[src/rtl/transport_send_sched.sv]
// Transmit scheduler: arbitrates control and audio requesters onto one
// byte link, framing each packet as header, payload and 8'hFF trailer.
module transport_send_sched #(
  parameter int AUDIO_WORDS = 8
) (
  input  logic        clk,
  input  logic        reset,
  input  logic        ctrlReq,
  input  logic [7:0]  ctrlCmd,
  output logic        ctrlAck,
  input  logic        audioReq,
  output logic        audioRd,
  input  logic [15:0] audioData,
  input  logic        netBusy,
  output logic        sendSignal,
  output logic [7:0]  packetOut,
  output logic [1:0]  grant
);

  localparam int CW = $clog2(AUDIO_WORDS + 1);

  typedef enum logic [2:0] {
    IDLE,
    HDR,
    CTRL_BYTE,
    AUD_HI,
    AUD_LO,
    TRAIL
  } state_t;

  state_t        state_q, state_d;
  logic          aud_q, aud_d;
  logic          last_q, last_d;
  logic          ack_q, ack_d;
  logic [7:0]    cmd_q, cmd_d;
  logic [7:0]    word_q, word_d;
  logic [CW-1:0] cnt_q, cnt_d;
  logic [CW-1:0] cnt_inc;
  logic          pick_ctrl;

  always_ff @(posedge clk) begin
    if (reset) begin
      state_q <= IDLE;
      aud_q   <= 1'b0;
      last_q  <= 1'b1;
      ack_q   <= 1'b0;
      cmd_q   <= '0;
      word_q  <= '0;
      cnt_q   <= '0;
    end else begin
      state_q <= state_d;
      aud_q   <= aud_d;
      last_q  <= last_d;
      ack_q   <= ack_d;
      cmd_q   <= cmd_d;
      word_q  <= word_d;
      cnt_q   <= cnt_d;
    end
  end

  // last_q=1 means audio had the previous grant
  assign pick_ctrl = ctrlReq && (!audioReq || last_q);
  assign cnt_inc   = cnt_q + CW'(1);
  assign ctrlAck   = ack_q;

  always_comb begin
    state_d    = state_q;
    aud_d      = aud_q;
    last_d     = last_q;
    ack_d      = 1'b0;
    cmd_d      = cmd_q;
    word_d     = word_q;
    cnt_d      = cnt_q;
    sendSignal = 1'b0;
    packetOut  = 8'h00;
    audioRd    = 1'b0;
    unique case (state_q)
      IDLE: begin
        if (!netBusy && (ctrlReq || audioReq)) begin
          state_d = HDR;
          if (pick_ctrl) begin
            aud_d = 1'b0;
            cmd_d = ctrlCmd;
            ack_d = 1'b1;
          end else begin
            aud_d = 1'b1;
          end
        end
      end
      HDR: begin
        sendSignal = 1'b1;
        cnt_d      = '0;
        if (aud_q) begin
          packetOut = 8'h80;
          audioRd   = 1'b1;
          state_d   = AUD_HI;
        end else begin
          packetOut = 8'h40;
          state_d   = CTRL_BYTE;
        end
      end
      CTRL_BYTE: begin
        sendSignal = 1'b1;
        packetOut  = cmd_q;
        state_d    = TRAIL;
      end
      AUD_HI: begin
        sendSignal = 1'b1;
        packetOut  = audioData[15:8];
        word_d     = audioData[7:0];
        state_d    = AUD_LO;
      end
      AUD_LO: begin
        sendSignal = 1'b1;
        packetOut  = word_q;
        cnt_d      = cnt_inc;
        if (cnt_inc < CW'(AUDIO_WORDS)) begin
          audioRd = 1'b1;
          state_d = AUD_HI;
        end else begin
          state_d = TRAIL;
        end
      end
      TRAIL: begin
        sendSignal = 1'b1;
        packetOut  = 8'hFF;
        last_d     = aud_q;
        state_d    = IDLE;
      end
      default: state_d = IDLE;
    endcase
  end

  always_comb begin
    grant = 2'b00;
    if (state_q != IDLE) grant = aud_q ? 2'b10 : 2'b01;
  end

endmodule
[config.mk]
export PLATFORM = asap7
export DESIGN_NAME = transport_send_sched
export DESIGN_NICKNAME = d
export VERILOG_FILES = /design/src/rtl/transport_send_sched.sv
export SDC_FILE = /design/constraint.sdc
export NUM_CORES = 1
export LEC_CHECK = 0
export ABC_AREA = 0
export BUFFER_PORTS_ARGS = -buffer_cell BUFx2_ASAP7_75t_R
export CORE_MARGIN = 1
export CORE_UTILIZATION = 41
export CORNER = TC
export DETAILED_ROUTE_END_ITERATION = 10
export PLACE_DENSITY = 0.78
export SETUP_SLACK_MARGIN = 10.0
export SKIP_LAST_GASP = 1
export SYNTH_ARGS = -nofsm -noshare
export SYNTH_HDL_FRONTEND = slang
export SYNTH_SLANG_ARGS = --single-unit
[constraint.sdc]
# times in ps, capacitances in fF
create_clock -name clk -period 240 [get_ports clk]
set_input_delay 12 -clock clk [delete_from_list [all_inputs] [get_ports clk]]
set_output_delay 12 -clock clk [all_outputs]
set_load 5 [all_outputs]
==> impl_metrics.yaml, run 1 <==
status:
  run_status: "finished, violations left"
  failing_checks: "setup timing"
global_routing:
  grt.overflow.total: 0
  first_global_vias: 1791
  grt_first_pass_wirelength_um: 780
  grt_start_max_net_pins: 22
  globalRouteTotalUtil_pct: 7.00
critical_path:
  crit_fanout: 4
  crit_path_max_incr_delay_ps: 69
  slowest_stage: "DFFHQNx1"
  critical_path_arrival_ps: 267
  crit_path_end_kind: "output port"
  critical_path_required_ps: 228
  setup.worst_path.class: "register to output port"
  cp-endpoint: "audioRd"
  timing.rr.end: "cmd_q[2]$_SDFFE_PP0P_"
  reg2reg_setup_slack_ps: -18
  critical_path.startpoint: "cnt_q[2]$_SDFFE_PP0P_"
  worst_path_cell_trace: "OR3x1, XNOR2x2, AND3x1, OA21x2, BUFx6f"
  reg2reg_depth: 7
  worst_r2r_startpoint: "state_q[0]$_SDFFE_PP0P_"
  critical_path.startpoint_type: "register"
floorplan:
  core.rowCount: 26
  floorplan.die_area_um2: 86.4
  core_um2: 50.8
  ioPinCount: 42
  die_w_um: 9.30
  die_y_um: 9.30
  initial_utilization_pct: 43.0
cells_and_area:
  share_of_final_layout_standard_cells_stronger_than_drive_strength_1_pct: 62.4
  areaGrowthSynthToFinish_pct: 50.4
  number_of_inserted_diodes: 0
  finalInstanceArea_um2: 32.8
  nets: 296
  layoutNonFillerInstCount: 318
  fillerInstances: 249
placement:
  dp.cells: 259
  dp_slack_ps: 7.78
  buffer_ports.inserted: 41
  postPlaceCellArea_um2: 26.0
  final_hpwl_from_detailed_placement_um: 323
  place.gp.congestion: 0.491
sta:
  final-max-slew-violation-count: 0
  finalWorstPathRequiredPeriod_ps: 279
  final-setup-viol-count: 21
  final.setup.tns_ps: -331
  max_slew.worst_pin.slew_ps: 121
  timing.clock.skew_ps: 6.40
  rsz_0062_raised_after_global_routing: "yes"
  report.final.hold_viol_count: 0
  timing.fmax_mhz: 3590
  final_min_period_over_clock_period_pct: 116
  final_critical_path_setup_slack_ps: -38.9
  max_slew_margin_pct: 62.1
synthesis:
  synth_fp_nets: 199
  netlist-cell-type-count: 25
  ys_warn_count: 1
  netlist_instances: 170
  post_synth.cell_area_avg_um2: 0.128
  synth.top_cells.by_area: "DFFHQNx1 35%, NAND2x1 14%, OA211x2 9.6%, OAI21x1 4.8%, OA21x2 4.7%"
  synth_area_um2: 21.8
  synthTopCellsByCount: "34 x NAND2x1, 26 x DFFHQNx1, 18 x OA211x2"
  postSynth.asyncResetShare_pct: 0
  synth_top_area_share_pct: 34.7
  synth_sequential_area_ratio_pct: 34.7
  postSynth.topFlopCell: "DFFHQNx1"
  top_count_cell_post_synth: "NAND2x1"
  cell_taking_the_most_area_after_synthesis: "DFFHQNx1"
  synth_seq_cells: 26
cts:
  cts.sink_count: 26
  clock_tree.root_cell: "BUFx2"
  insertion_delay_ps: 53
  cts.clk_slew.worst_paths_ps: 49
  cts_max_level: 1
  cts_tree: "built"
  tritoncts.num_buffers: 3
  cts_buffer_depth: 2
detailed_routing:
  dr_total_vias: 1966
  viasPerCell: 6.18
  drc_errors: 0
  routedWlPerCell_um: 1.67
  routed_length_on_m2_um: 203
  routed-wl-m4_um: 47
  wirelength_um: 532
  postRouteAntennaNets: 0
  firstDrtPassIters: 4
  m3RoutedLength_um: 263
  dr.first_iter.drc_count: 40
power:
  p_leak_nw: 34.7
  cellPowerDensity_nw_per_um2: 11900
  peak_supply_drop_mv: 3.06
run:
  drv.max_cap_violation_count: 0
hold_path:
  holdPathStages: 3
  min_path_type: "primary input to register"
[worst max-delay path, delay by kind of cell (launching register included)]
kind | cells | cell delay (ps)
DFF | 1 | 69
and+or+nand+nor | 2 | 67
xor gates and xnor gates | 1 | 33
AOI/OAI and AO/OA | 1 | 25
buffers and inverters | 1 | 19
[power by group]
group | total, mW | internal, mW | switching [mW]
combinational | 0.182 | 0.0970 | 0.0855
sequential | 0.152 | 0.142 | 0.00908
clock | 0.0559 | 0.0149 | 0.0411
[what timing repair did]
item | in CTS | in global routing
hold buffers | 22 | 10
resized for setup | 43 | 22
endpoints found under the hold margin | 21 | 10
setup endpoints to repair | 23 | 30
pin swaps | 3 | 8
cloned | 1 | 4
setup buffers | 14 | 4
[metal layers]
metal,share of wire (%),GRT usage [%],up-vias
M4,8.8,1.83,28
M3,49,14.3,139
M7,0,0,-
M5,3.4,2.64,0
M2,38,15.1,1019
M6,0,0,0
M1,-,-,780
[worst min path at each step]
| stage | start | endpoint | slack [ps] |
|---|---|---|---|
| floorplan | ctrlCmd[0] | cmd_q[0]$_SDFFE_PP0P_ | 31 |
| global placement | reset | cnt_q[3]$_SDFFE_PP0P_ | 36 |
| detailed placement | reset | cnt_q[3]$_SDFFE_PP0P_ | 36 |
| CTS | ctrlCmd[4] | cmd_q[4]$_SDFFE_PP0P_ | 0.1 |
| global route | ctrlCmd[1] | cmd_q[1]$_SDFFE_PP0P_ | 0.3 |
| finish | ctrlCmd[1] | cmd_q[1]$_SDFFE_PP0P_ | 3 |
[cell families after synthesis]
family	Yosys count	synth area share, %
buffers and inverters	26	9.49
DFF	26	34.7
and+or+nand+nor	58	24.4
AOI/OAI and AO/OA	59	30.7
xor gates and xnor gates	1	0.735
[metrics by stage]
step	hold slack, ps	utilization, %	power [mW]
after floorplan	31.4	-	0.256
after global routing	0.333	64.6	0.400
after detailed placement	36.2	51.2	0.283
after CTS	0.131	60.3	0.368
final	3.38	64.6	0.390
after global placement	35.6	51.2	0.282
[state kept, by name, indices dropped and copies added (netlist names)]
register,flops
word_q,8
aud_q,1
ctrlAck,1
cmd_q,8
last_q,1
state_q,3
cnt_q,4
[cells in the final DEF, fill, tap and decap left out, types with 7 or more instances in the layout]
master    count
OA21x2       10
NAND2x2       9
OAI21x1       9
DFFHQNx1     23
INVx1         8
BUFx3        22
OA211x2      18
NAND2x1      25
AO21x1        7
BUFx2        65
BUFx6f       21
[final cells by class]
class                      count  area, um^2  area share [%]
clock buffer                   3       0.219           0.666
clock inverter                 1      0.0729           0.222
timing repair buffer         107        9.87            30.1
inverter                      11       0.554            1.69
multi-input combinational    118        13.0            39.5
tap                           52        1.52            4.62
sequential                    26        7.63            23.2
No activity file was read; power rests on OpenSTA's default activity.
==> inputs of run 2 (changes only) <==
--- a/config.mk
+++ b/config.mk
@@ -10,6 +10,7 @@
 export CORE_MARGIN = 1
 export CORE_UTILIZATION = 41
 export CORNER = TC
+export CTS_BUF_LIST = BUFx4_ASAP7_75t_R BUFx8_ASAP7_75t_R
 export DETAILED_ROUTE_END_ITERATION = 10
 export PLACE_DENSITY = 0.78
 export SETUP_SLACK_MARGIN = 10.0
==> run 2 against run 1 <==
Clock-buffer cell count unchanged. The flow still finishes with violations (setup timing). First-iteration DRC count decreased by 57%. Maximum frequency up 0.74%. Utilization shrank 0.43 points. Highest routed layer unchanged.
==> impl_metrics.yaml, run 2 (synthesis gave the netlist of run 1 again) <==
status:
  failing_checks: "setup timing"
  run_status: "finished, violations left"
global_routing:
  grt_start_max_net_pins: 22
  first_global_vias: 1737
  grt.overflow.total: 0
  globalRouteTotalUtil_pct: 6.54
  grt_first_pass_wirelength_um: 737
detailed_routing:
  drc_errors: 0
  viasPerCell: 6.14
  m3RoutedLength_um: 259
  wirelength_um: 530
  routed_length_on_m2_um: 203
  routed-wl-m4_um: 49
  dr.first_iter.drc_count: 17
  dr_total_vias: 1896
  routedWlPerCell_um: 1.72
  firstDrtPassIters: 4
  postRouteAntennaNets: 0
sta:
  finalWorstPathRequiredPeriod_ps: 277
  timing.fmax_mhz: 3610
  timing.clock.skew_ps: 3.93
  max_slew_margin_pct: 62.2
  final_critical_path_setup_slack_ps: -36.9
  final-setup-viol-count: 21
  final.setup.tns_ps: -319
  final-max-slew-violation-count: 0
  rsz_0062_raised_after_global_routing: "yes"
  final_min_period_over_clock_period_pct: 115
  max_slew.worst_pin.slew_ps: 121
  whs_ps: 1.19
  report.final.hold_viol_count: 0
cells_and_area:
  largestRegisters: "cmd_q (8), word_q (8), cnt_q (4)"
  nets: 287
  layout_commonest_cell: "BUFx2"
  layout.cells.most_common_list: "49 x BUFx2, 31 x NAND2x1, 29 x BUFx6f"
  number_of_inserted_diodes: 0
  areaGrowthSynthToFinish_pct: 49.4
  fillerInstances: 243
  layout.core_utilization_pct: 64.2
  share_of_final_layout_standard_cells_stronger_than_drive_strength_1_pct: 60.3
critical_path:
  worst_path_cell_trace: "OR3x1, XNOR2x2, AND3x1, OA21x2, BUFx6f"
  crit_path_end_kind: "output port"
  critPathBufInv: 1
  crit_path_max_incr_delay_ps: 65
  critical_path.startpoint_type: "register"
  setup.worst_path.class: "register to output port"
  crit_fanout: 4
  critical_path_arrival_ps: 265
  timing.critical_path.max_delay_family: "simple AND/OR/NAND/NOR gates"
  critical_path_required_ps: 228
  slowest_stage: "DFFHQNx1"
placement:
  final_hpwl_from_detailed_placement_um: 323
  buffer_ports.inserted: 41
  place.gp.congestion: 0.491
power:
  p_sw_share_pct: 33.4
  peak_supply_drop_mv: 4.08
  p_clk_share_pct: 16.1
  cellPowerDensity_nw_per_um2: 12400
  power.share.sequential_pct: 37.4
  internal_power_of_the_cells_mw: 0.270
  p_switching_mw: 0.135
  p_leak_nw: 36.0
  power_frac_comb_pct: 46.4
floorplan:
  die_w_um: 9.30
  die_y_um: 9.30
  core_um2: 50.8
  floorplan.die_area_um2: 86.4
  core.rowCount: 26
  initial_utilization_pct: 43.0
  ioPinCount: 42
hold_path:
  min_path_type: "primary input to register"
cts:
  cts.clk_slew.worst_paths_ps: 30
  cts_max_level: 1
  tritoncts.num_buffers: 3
  insertion_delay_ps: 55
  clock_tree.root_cell: "BUFx4"
  cts_buffer_depth: 2
  cts.sink_count: 26
  cts_tree: "built"
run:
  drv.max_cap_violation_count: 0
## run 2: changes by cell type in the layout (fill, tap and decap cells not counted), moves of 5 or more
cell	before	now
BUFx2	65	49
BUFx3	22	17
BUFx6f	21	29
NAND2x1	25	31
NAND2x2	9	3
## run 2: timing repair
action / 4_1_cts / 5_1_grt
hold buffers: 19 / 0
setup buffers: 9 / 13
gates cloned: 1 / 5
gates resized for setup: 28 / 53
endpoints found under the setup margin: 12 / 24
pin swaps: 4 / 15
hold endpoints to repair: 21 / 0
## run 2: path summary, 6_finish.rpt
path	startpoint	cells after the start	to	slack [ps]
max	cnt_q[2]$_SDFFE_PP0P_	5	audioRd	-37
min	ctrlCmd[7]	3	cmd_q[7]$_SDFFE_PP0P_	1
max reg2reg	state_q[1]$_SDFFE_PP0P_	7	cmd_q[2]$_SDFFE_PP0P_	-15
min reg2reg	cnt_q[2]$_SDFFE_PP0P_	2	cnt_q[2]$_SDFFE_PP0P_	79
## run 2: power by group through the flow
stage	combinational (mW)	sequential (mW)	clock [mW]
3_5_place_dp	0.124	0.158	0
6_report	0.188	0.152	0.0655
2_1_floorplan	0.100	0.156	0
4_1_cts	0.154	0.151	0.0659
3_3_place_gp	0.124	0.158	0
5_1_grt	0.194	0.152	0.0686
## run 2: worst min-delay path, delay by kind of cell
| family | cells | cell delay [ps] |
|---|---|---|
| compound gates | 1 | 30 |
| buf+inv | 2 | 32 |
## run 2: routing by layer
| layer | global-route usage, % | vias to the layer above | part of all wire [%] |
|---|---|---|---|
| M1 | - | 763 | - |
| M2 | 14.7 | 983 | 38 |
| M3 | 13.0 | 127 | 49 |
| M4 | 1.69 | 23 | 9.2 |
| M5 | 2.30 | 0 | 3.2 |
| M6 | 0 | 0 | 0 |
| M7 | 0 | - | 0 |
## run 2: cell type report
class | count | area [um^2] | area share (%)
inverters | 11 | 0.598 | 1.83
clock inverters | 1 | 0.0729 | 0.224
clock buffers | 3 | 0.306 | 0.939
well taps | 52 | 1.52 | 4.65
multi-input cells | 119 | 12.8 | 39.3
flip-flops and latches | 26 | 7.63 | 23.4
repair buffers | 97 | 9.67 | 29.7
## run 2: stage by stage
stage               instance area, um^2  power, mW  setup slack, ps  std cells
floorplan                          21.9      0.256             13.5        170
global placement                   26.0      0.282             9.81        259
detailed placement                 26.0      0.283             7.78        259
CTS                                29.6      0.371            -33.0        292
global route                       32.6      0.415            -43.9        309
finish                             32.6      0.406            -36.9        309
